File: src/rtl/weight_load_ctrl.sv
`default_nettype none
// +----------------------------------------------------------------------------+
// | weight_load_ctrl : streams one layer's weights into the weight memory and  |
// |                    gates conv/FC memory reads while a load is in flight.    |
// | Revision: 1.0                                                             |
// +----------------------------------------------------------------------------+
module weight_load_ctrl #(
  parameter int L1_WORDS = 216,
  parameter int L2_WORDS = 576,
  parameter int L4_WORDS = 576,
  parameter int L5_WORDS = 576,
  parameter int L7_WORDS = 400
) (
  input  logic        clk,
  input  logic        rst,
  input  logic        load_start,
  input  logic [3:0]  load_layer,
  input  logic        in_valid,
  input  logic [15:0] in_data,
  output logic        in_ready,
  output logic        write_weight_signal,
  output logic [15:0] write_weight_data,
  output logic [15:0] write_weight_addr,
  output logic [3:0]  weight_fsm_cs,
  output logic        weight_store_done,
  input  logic        conv_read_req,
  input  logic        fc_read_req,
  output logic        read_weight_signal,
  output logic        layer7_read_weight_signal,
  output logic        busy,
  output logic        cmd_err
);

  localparam logic [3:0] C_CS_IDLE   = 4'b0000;
  localparam logic [3:0] C_CS_FINISH = 4'b1111;

  typedef enum logic [1:0] {
    S_IDLE   = 2'd0,
    S_STORE  = 2'd1,
    S_DRAIN  = 2'd2,
    S_FINISH = 2'd3
  } state_t;

  state_t      state_q, state_d;
  logic [3:0]  layer_q, layer_d;
  logic [15:0] last_q, last_d;
  logic [15:0] cnt_q, cnt_d;
  logic        wr_q, wr_d;
  logic [15:0] wr_addr_q, wr_addr_d;
  logic [15:0] wr_data_q, wr_data_d;
  logic        cmd_err_q, cmd_err_d;

  logic        w_legal;
  logic [15:0] w_words;
  logic        w_accept;

  // Layer code decode: word count for the requested layer, or illegal.
  always_comb begin
    w_legal = 1'b1;
    w_words = 16'd0;
    case (load_layer)
      4'b0001: w_words = 16'(L1_WORDS);
      4'b0010: w_words = 16'(L2_WORDS);
      4'b0011: w_words = 16'(L4_WORDS);
      4'b0100: w_words = 16'(L5_WORDS);
      4'b0101: w_words = 16'(L7_WORDS);
      default: w_legal = 1'b0;
    endcase
  end

  assign in_ready = (state_q == S_STORE);
  assign w_accept = in_valid && in_ready;

  always_comb begin
    state_d   = state_q;
    layer_d   = layer_q;
    last_d    = last_q;
    cnt_d     = cnt_q;
    wr_d      = 1'b0;
    wr_addr_d = wr_addr_q;
    wr_data_d = wr_data_q;
    cmd_err_d = 1'b0;

    unique case (state_q)
      S_IDLE: begin
        if (load_start) begin
          if (w_legal) begin
            layer_d = load_layer;
            last_d  = w_words - 16'd1;
            cnt_d   = 16'd0;
            state_d = S_STORE;
          end else begin
            cmd_err_d = 1'b1;
          end
        end
      end
      S_STORE: begin
        if (w_accept) begin
          wr_d      = 1'b1;
          wr_data_d = in_data;
          wr_addr_d = cnt_q;
          // Counter parks on the last index so it never wraps within a load.
          if (cnt_q == last_q) begin
            state_d = S_DRAIN;
          end else begin
            cnt_d = cnt_q + 16'd1;
          end
        end
      end
      S_DRAIN:  state_d = S_FINISH;
      S_FINISH: state_d = S_IDLE;
    endcase

    if (load_start && (state_q != S_IDLE)) begin
      cmd_err_d = 1'b1;
    end
  end

  always_ff @(posedge clk or posedge rst) begin
    if (rst) begin
      state_q   <= S_IDLE;
      layer_q   <= 4'd0;
      last_q    <= 16'd0;
      cnt_q     <= 16'd0;
      wr_q      <= 1'b0;
      wr_addr_q <= 16'd0;
      wr_data_q <= 16'd0;
      cmd_err_q <= 1'b0;
    end else begin
      state_q   <= state_d;
      layer_q   <= layer_d;
      last_q    <= last_d;
      cnt_q     <= cnt_d;
      wr_q      <= wr_d;
      wr_addr_q <= wr_addr_d;
      wr_data_q <= wr_data_d;
      cmd_err_q <= cmd_err_d;
    end
  end

  always_comb begin
    weight_fsm_cs = C_CS_IDLE;
    case (state_q)
      S_STORE, S_DRAIN: weight_fsm_cs = layer_q;
      S_FINISH:         weight_fsm_cs = C_CS_FINISH;
      default:          weight_fsm_cs = C_CS_IDLE;
    endcase
  end

  assign busy                      = (state_q != S_IDLE);
  assign weight_store_done         = (state_q == S_FINISH);
  assign write_weight_signal       = wr_q;
  assign write_weight_addr         = wr_addr_q;
  assign write_weight_data         = wr_data_q;
  assign cmd_err                   = cmd_err_q;
  // Writes only occur while busy, so reads and writes never overlap.
  assign read_weight_signal        = conv_read_req && !busy;
  assign layer7_read_weight_signal = fc_read_req && !busy;

endmodule
`default_nettype wire

File: config.mk
export PLATFORM = asap7
export DESIGN_NAME = weight_load_ctrl
export DESIGN_NICKNAME = d
export VERILOG_FILES = /design/src/rtl/weight_load_ctrl.sv
export SDC_FILE = /design/constraint.sdc
export NUM_CORES = 1
export LEC_CHECK = 0
export ABC_AREA = 1
export BUFFER_PORTS_ARGS = -buffer_cell BUFx2_ASAP7_75t_R
export CAP_MARGIN = 20
export CORE_ASPECT_RATIO = 0.6
export CORE_UTILIZATION = 26
export CORNER = TC
export CTS_CLUSTER_SIZE = 24
export DETAILED_ROUTE_END_ITERATION = 10
export PLACE_DENSITY = 0.53
export SLEW_MARGIN = 20
export SYNTH_ARGS = -nofsm -noshare
export SYNTH_HDL_FRONTEND = slang
export SYNTH_SLANG_ARGS = --single-unit
File: constraint.sdc
# times in ps, capacitances in fF
create_clock -name clk -period 840 [get_ports clk]
set_input_delay 168 -clock clk [delete_from_list [all_inputs] [get_ports clk]]
set_output_delay 168 -clock clk [all_outputs]
set_load 5 [all_outputs]
==> impl_metrics.tcl, run 1 <==
set metrics [dict create \
    postRouteAntennaNets 0 \
    die_y_um 13.53 \
    reg2reg_from "state_q[1]" \
    synthArstFlopShare_pct 100.0 \
    port-buffer-count 68 \
    p_per_area_mw_per_mm2 6221 \
    drt_iter0_drc 66 \
    drt_drc_violations_left 0 \
    setup_viol 0 \
    cp_max_fo 11 \
    cts_tree "built" \
    vdd_drop_max_mv 2.229 \
    grt_max_degree 65 \
    whs_path_depth 1 \
    combPwrFrac_pct 52.5 \
    ys_seq_area_share_pct 42.08 \
    postSynthCellCount 421 \
    ys_ff_latch 64 \
    cts_inserted_buffers 9 \
    dr.pass1.iters 3 \
    ios 69 \
    gp_congestion 0.5641 \
    wl_m4_um 80 \
    grt_pass1_vias 3680 \
    clk_latency_ps 64 \
    p_leak_nw 47.38 \
    htreeDepth 3 \
    swShare_pct 47.88 \
    core_um2 217.4 \
    start_kind "flip-flop" \
    required_ps 672 \
    worstMarginPinSlew_ps 223.1 \
    synthToLayoutAreaGrowth_pct 18.49 \
    num_rows 42 \
    wl_m3_um 466 \
    relSlewSlack_pct 30.27 \
    fin_crit_sh_pct 54.55 \
    ctsHoldBuffers 0 \
    fillers 1021 \
    wl_m2_um 612 \
    r2r-end "cnt_q[12]" \
    finalPower_uw 424.9 \
    r2r_cells 8 \
    cts_setup_buffers 0 \
    rrSetupSlack_ps 405 \
    netlist_area_um2 57.65 \
    cts_root_buf "BUFx4" \
    grt_use_total_pct 5.266 \
    period_needed_ps 458.2 \
    clockBufferDepth 2 \
    syn_area_per_cell_um2 0.1369 \
    p_switching_uw 203.5 \
    status "finished clean" \
    p_clk_share_pct 16.3 \
    die_x_um 21.22 \
    slew_violations 0 \
    grt_overflow 0 \
    cts.reportedPaths.clkPinSlew_ps 21 \
    drive_gt1_share_pct 26.62 \
    endpoint_kind "output pin" \
    synth_top_area_cell "DFFASRHQNx1" \
    dieArea_um2 287.2 \
    crit_type "flip-flop to output pin" \
    cts-resized-gates 0 \
    finalHoldViolCount 0 \
    fin_nets 577 \
    hpwlAfterDp_um 906.4 \
    diodes 0 \
    min_to "layer_q[3]" \
    avgViaCountPerCell 6.036 \
    arrival_ps 290 \
    yosys_warnings 1 \
    synth_flop_cell "DFFASRHQNx1" \
    drt-total-wl_um 1188 \
    vias 3863 \
    synthTopCellsByArea "DFFASRHQNx1 (42%), NOR2x1 (10%), AO21x1 (7.1%)" \
    hold_path_class "flip-flop to flip-flop" \
    internal_power_uw 221.4 \
    startpoint "state_q[0]" \
    synth_top_area_share_pct 42.08 \
    clock_skew_ps 4.779 \
    min-delay-start "layer_q[3]" \
    ys_types 34 \
    wl_per_cell_um 1.856 \
    p_seq_share_pct 31.2 \
    rsz0062_at_grt "false" \
    maxCapViolCount 0 \
    setup_tns_ps 0 \
    clock_sinks 64 \
    timing.fmax_mhz 2182 \
    initial_core_util_pct 26.52 \
    grt_first_pass_wirelength_um 1896 \
]
==> power groups by stage <==
stage          clock network, mW  registers (mW)  logic (mW)
6_report                  0.0694           0.133       0.223
3_5_place_dp                   0           0.135       0.225
3_3_place_gp                   0           0.134       0.219
5_1_grt                   0.0744           0.135       0.235
4_1_cts                   0.0716           0.133       0.225
2_1_floorplan                  0           0.126       0.200
==> metal layers <==
layer	share of wire, %	GRT usage [%]	vias up
M6	0	0	0
M2	52	14.09	2183
M5	2.4	1.095	0
M3	39	8.547	152
M1	-	-	1488
M7	0	0	-
M4	6.7	2.196	40
==> synth_stat cells, types with 5 or more instances <==
cell,count
NAND2x1,29
BUFx2,6
AND2x2,5
NAND3x1,7
OAI21x1,24
AO21x1,47
INVx1,70
NOR2x1,67
AND3x1,15
AOI21x1,13
XNOR2x2,5
DFFASRHQNx1,64
NAND2x2,25
OA21x2,7
XOR2x2,7
==> critical path, stage by stage, from the launching register on <==
cell         delay (ps)
DFFASRHQNx1          97
NOR2x1               74
BUFx2                50
==> layout make-up <==
| cell class | instances | area (um2) | share of cell area [%] |
|---|---|---|---|
| multi-input cells | 264 | 28.08 | 41.11 |
| flip-flops and latches | 64 | 24.26 | 35.52 |
| repair buffers | 72 | 5.424 | 7.940 |
| inverters | 76 | 3.470 | 5.080 |
| tie cells | 64 | 2.799 | 4.098 |
| well taps | 84 | 2.449 | 3.586 |
| clock buffers | 13 | 1.545 | 2.263 |
| clock inverters | 3 | 0.2770 | 0.4055 |
==> state kept, by name, summed over array words and instances (netlist names) <==
name / count
write_weight_data: 16
write_weight_addr: 16
layer_q: 4
cnt_q: 16
state_q: 2
write_weight_signal: 1
cmd_err: 1
last_q: 8
==> stage by stage <==
stage / utilization (%) / hold WS [ps] / setup slack, ps / instance area, um2 / std cells
2_1_floorplan: - / 57.12 / 462.8 / 60.40 / 484
3_3_place_gp: 30.45 / 59.67 / 279.7 / 66.19 / 622
3_5_place_dp: 30.58 / 59.98 / 344.7 / 66.48 / 624
4_1_cts: 31.42 / 59.74 / 380.0 / 68.31 / 640
5_1_grt: 31.42 / 62.93 / 369.3 / 68.31 / 640
6_report: 31.42 / 60.69 / 381.8 / 68.31 / 640
==> cells by family after synthesis <==
group	after synthesis	share of synthesized area, %
AOI/OAI and AO/OA	94	16.59
xor gates and xnor gates	15	4.249
buffers and inverters	92	9.130
DFF	64	42.08
other	1	0.07587
and+or+nand+nor	155	27.87
==> layout by cell type, fill, tap and decap left out, drive strengths merged, types with 7 or more instances in the layout <==
master	netlist	final
INV	76	79
OA21	7	7
NOR2	68	68
XOR2	7	7
AO21	48	48
AOI21	13	13
DFFASRHQN	64	64
TIEHI	1	64
BUF	16	85
XNOR2	8	8
NAND3	7	7
NAND2	54	54
AND3	16	16
OAI21	24	24
==> worst max path at each step <==
| stage | to | cells after the start | slack [ps] |
|---|---|---|---|
| 6_report | in_ready | 2 | 382 |
| 5_1_grt | in_ready | 2 | 369 |
| 4_1_cts | in_ready | 2 | 380 |
| 3_5_place_dp | cnt_q[12] | 10 | 345 |
| 3_3_place_gp | cnt_q[13] | 8 | 280 |
| 2_1_floorplan | layer7_read_weight_signal | 1 | 463 |
Note: power is estimated with default switching activity, not from simulation.
==> inputs of run 2 (changes only) <==
PLACE_DENSITY = 0.54   (was 0.53)
clock period = 410 ps   (was 840 ps; I/O delays follow)
==> impl_metrics.tcl, run 2 (synthesized netlist as in run 1, its figures left out) <==
set metrics [dict create \
    grt_first_pass_wirelength_um 1910 \
    gp_congestion 0.5713 \
    grt_overflow 0 \
    cts_root_buf "BUFx4" \
    topRoutingLayerUsed "M5" \
    diodes 0 \
    cts_tree "built" \
    synthToLayoutAreaGrowth_pct 19.27 \
    worst_path_max_delay_cell "DFFASRHQNx1" \
    required_ps 328 \
    clock_skew_ps 3.749 \
    period_needed_ps 353.1 \
    p_switching_uw 414.2 \
    endpoint_kind "output pin" \
    clockBufferDepth 2 \
    reg2reg_from "cnt_q[11]" \
    arrival_ps 271 \
    fin_crit_sh_pct 86.12 \
    timing.fmax_mhz 2832 \
    wl_per_cell_um 1.842 \
    path_cells "INVx1 > NOR2x1 > BUFx3 > BUFx2" \
    start_kind "flip-flop" \
    relSlewSlack_pct 49.21 \
    hold_path_class "input pin to flip-flop" \
    p_leak_nw 48.43 \
    vdd_drop_max_mv 4.331 \
    dieArea_um2 287.2 \
    ctsHoldBuffers 0 \
    postRouteAntennaNets 0 \
    layout_commonest_cell "INVx1" \
    setup_viol 0 \
    hpwlAfterDp_um 928.3 \
    ios 69 \
    maxCapViolCount 0 \
    cp_max_fo 10 \
    core_um2 217.4 \
    p_seq_share_pct 31.1 \
    grt_max_degree 66 \
    dr.pass1.iters 4 \
    grt_pass1_vias 3698 \
    status "finished clean" \
    htreeDepth 3 \
    p_per_area_mw_per_mm2 12630 \
    internal_power_uw 454.5 \
    drt_iter0_drc 111 \
    cts_inserted_buffers 9 \
    vias 3858 \
    die_x_um 21.22 \
    swShare_pct 47.67 \
    wl_m2_um 605 \
    min-delay-start "in_data[7]" \
    clk_latency_ps 63 \
    cpPeakStageDelay_ps 88 \
    cts.reportedPaths.clkPinSlew_ps 23 \
    drive_gt1_share_pct 27.14 \
    p_clk_share_pct 16.3 \
    finalHoldViolCount 0 \
    worstMarginPinSlew_ps 162.5 \
    cts_setup_buffers 0 \
    cts-resized-gates 0 \
    grt_use_total_pct 5.302 \
    drt_drc_violations_left 0 \
    combPwrFrac_pct 52.6 \
    crit_type "flip-flop to output pin" \
    startpoint "state_q[1]" \
    fin_nets 582 \
    finish.instance_area_um2 68.76 \
    wl_m4_um 96 \
    wl_m3_um 448 \
    placed_area_um2 66.98 \
    setup_tns_ps 0 \
    num_rows 42 \
    slew_violations 0 \
    initial_core_util_pct 26.52 \
    rsz0062_at_grt "false" \
    layout_common_cells "INVx1 (69), BUFx2 (68), NOR2x1 (67), DFFASRHQNx1 (64), TIEHIx1 (64)" \
    die_y_um 13.53 \
    port-buffer-count 68 \
    rrSetupSlack_ps 72 \
    avgViaCountPerCell 5.991 \
    drt-total-wl_um 1186 \
    clock_sinks 64 \
]
## run 2: path summary, 6_finish.rpt
| kind | endpoint | depth (start not counted) |
|---|---|---|
| setup / recovery | in_ready | 4 |
| max in group asynchronous | state_q[1] | 3 |
| hold reg to reg | layer_q[3] | 1 |
| setup reg to reg | cnt_q[13] | 10 |
| min in group asynchronous | write_weight_data[0] | 2 |
| hold / removal | write_weight_data[7] | 2 |
## run 2: stage by stage
step | worst slack (ps) | util (%) | instances | hold WS, ps | total power [mW]
floorplan | 121.9 | - | 484 | 57.12 | 0.6687
global placement | 71.46 | 30.81 | 629 | 60.24 | 0.7329
detailed placement | 71.37 | 30.81 | 629 | 59.77 | 0.7358
CTS | 51.90 | 31.63 | 644 | 33.76 | 0.8786
global route | 39.04 | 31.63 | 644 | 29.66 | 0.9095
finish | 56.92 | 31.63 | 644 | 36.70 | 0.8688
## run 2: power groups by stage
stage	Combinational [mW]	Sequential [mW]	Clock, mW
6_report	0.457	0.271	0.142
5_1_grt	0.482	0.276	0.152
4_1_cts	0.461	0.272	0.146
3_5_place_dp	0.460	0.276	0
3_3_place_gp	0.458	0.274	0
2_1_floorplan	0.410	0.259	0
## run 2: cell type report
cell class | instances | area [um2]
well taps | 84 | 2.449
repair buffers | 77 | 5.919
fillers | 1062 | 148.6
flip-flops and latches | 64 | 24.26
multi-input cells | 264 | 28.08
tie cells | 64 | 2.799
clock inverters | 3 | 0.2770
inverters | 76 | 3.470
clock buffers | 12 | 1.502
## run 2: critical path, delay by kind of cell, from the launching register on
kind / cells / cell delay (ps)
buffers and inverters: 3 / 100
and+or+nand+nor: 1 / 18
DFF: 1 / 88
## run 2: routing by layer
| layer | up-vias | global-route usage (%) |
|---|---|---|
| M5 | 0 | 1.168 |
| M1 | 1498 | - |
| M6 | 0 | 0 |
| M4 | 37 | 2.371 |
| M2 | 2152 | 14.59 |
| M3 | 171 | 8.095 |
| M7 | - | 0 |
==> inputs of run 3 (changes only) <==
PLACE_DENSITY = 0.53   (was 0.54)
clock period = 395 ps   (was 410 ps; I/O delays follow)
==> impl_metrics.tcl, run 3 (synthesized netlist as in run 1, its figures left out) <==
set metrics [dict create \
    layout_common_cells "INVx1 (69), BUFx2 (68), NOR2x1 (67), DFFASRHQNx1 (64), TIEHIx1 (64)" \
    grt_max_degree 66 \
    internal_power_uw 473.7 \
    hpwlAfterDp_um 907.4 \
    cts-resized-gates 0 \
    startpoint "state_q[1]" \
    clockBufferDepth 2 \
    ios 69 \
    cp_num_cells 4 \
    fillers 1062 \
    seq_area_um2 24.26 \
    clock_sinks 64 \
    avgViaCountPerCell 5.936 \
    start_kind "flip-flop" \
    postRouteAntennaNets 0 \
    die_y_um 13.53 \
    path_buf_inv 3 \
    dr.pass1.iters 4 \
    rsz0062_at_grt "false" \
    r2r-end "cnt_q[13]" \
    cp_max_fo 9 \
    num_rows 42 \
    fin_nets 580 \
    setup_tns_ps 0 \
    vdd_drop_max_mv 4.113 \
    core_um2 217.4 \
    diodes 0 \
    fin_crit_sh_pct 91.80 \
    layout_commonest_cell "INVx1" \
    path_cells "INVx1 > NOR2x1 > BUFx3 > BUFx2" \
    r2r_cells 10 \
    setup_viol 0 \
    relSlewSlack_pct 42.76 \
    drt_drc_violations_left 0 \
    die_x_um 21.22 \
    worstMarginPinSlew_ps 183.2 \
    vias 3817 \
    finalHoldViolCount 0 \
    min-delay-start "in_data[3]" \
    crit_family "buffers and inverters" \
    swShare_pct 47.97 \
    crit_type "flip-flop to output pin" \
    min_to "write_weight_data[3]" \
    cts.reportedPaths.clkPinSlew_ps 24 \
    required_ps 316 \
    drt_iter0_drc 115 \
    cts_tree "built" \
    slew_violations 0 \
    drt-total-wl_um 1179 \
    endpoint_kind "output pin" \
    p_seq_share_pct 30.8 \
    worst_path_max_delay_cell "DFFASRHQNx1" \
    status "finished clean" \
    cts_root_buf "BUFx4" \
    hold_path_class "input pin to flip-flop" \
    maxCapViolCount 0 \
    whs_path_depth 2 \
    initial_core_util_pct 26.52 \
    p_leak_nw 48.08 \
    rrSetupSlack_ps 71 \
    p_per_area_mw_per_mm2 13220 \
    port-buffer-count 68 \
    p_switching_uw 436.9 \
    cts_inserted_buffers 9 \
    timing.fmax_mhz 2758 \
    arrival_ps 284 \
    wl_per_cell_um 1.834 \
    htreeDepth 3 \
    grt_pass1_vias 3537 \
    finalPower_uw 910.6 \
    cts_setup_buffers 0 \
    cpPeakStageDelay_ps 90 \
    grt_first_pass_wirelength_um 1861 \
    synthToLayoutAreaGrowth_pct 19.45 \
    dieArea_um2 287.2 \
    period_needed_ps 362.6 \
    multi_input_area_um2 28.08 \
    reg2reg_from "cnt_q[0]" \
    grt_overflow 0 \
    ctsHoldBuffers 0 \
    gp_congestion 0.5577 \
    grt_use_total_pct 5.215 \
    p_clk_share_pct 17.1 \
    clk_latency_ps 65 \
    drive_gt1_share_pct 27.01 \
    clock_skew_ps 4.782 \
    combPwrFrac_pct 52.0 \
]
run 3: how the worst max path moves through the flow:
stage / to / slack (ps)
after floorplan: cnt_q[15] / 110
after global placement: cnt_q[13] / 76
after detailed placement: cnt_q[13] / 70
after CTS: in_ready / 30
after global routing: in_ready / 17
final: in_ready / 32
run 3: cell type report:
cell class                 count  area share, %
sequential                    64          35.23
multi-input combinational    264          40.78
tie                           64          4.065
inverter                      76          5.039
clock inverter                 4         0.8469
clock buffer                  12          2.223
timing repair buffer          75          8.257
tap                           84          3.557
run 3: metal layers:
metal | track usage (%) | routed length [um]
M2 | 14.38 | 615
M3 | 7.761 | 442
M4 | 2.694 | 95
M5 | 0.9782 | 25
M6 | 0 | 0
M7 | 0 | 0
run 3: power groups by stage:
stage	logic (mW)	registers [mW]	clock network, mW
after floorplan	0.425	0.269	0
after global placement	0.475	0.285	0
after detailed placement	0.477	0.286	0
after CTS	0.479	0.281	0.161
after global routing	0.500	0.285	0.168
final	0.474	0.281	0.156
run 3: stage by stage:
stage	hold WS (ps)	cell area, um2	worst slack (ps)	cells	util [%]
2_1_floorplan	57.12	60.40	109.9	484	-
3_3_place_gp	60.03	66.75	76.38	627	30.70
3_5_place_dp	60.83	66.75	70.35	627	30.70
4_1_cts	30.12	68.86	30.08	643	31.68
5_1_grt	26.30	68.86	16.73	643	31.68
6_report	32.76	68.86	32.38	643	31.68
run 3: worst reg2reg max path: stages, from the launching register on:
cell and delay, ps:
DFFASRHQNx1 96, NAND2x2 30, NAND2x1 13, NAND2x1 14, NOR2x1 17, NAND2x2 19
NOR2x1 17, AOI21x1 14, BUFx3 49, NAND2x1 24, NAND2x1 14
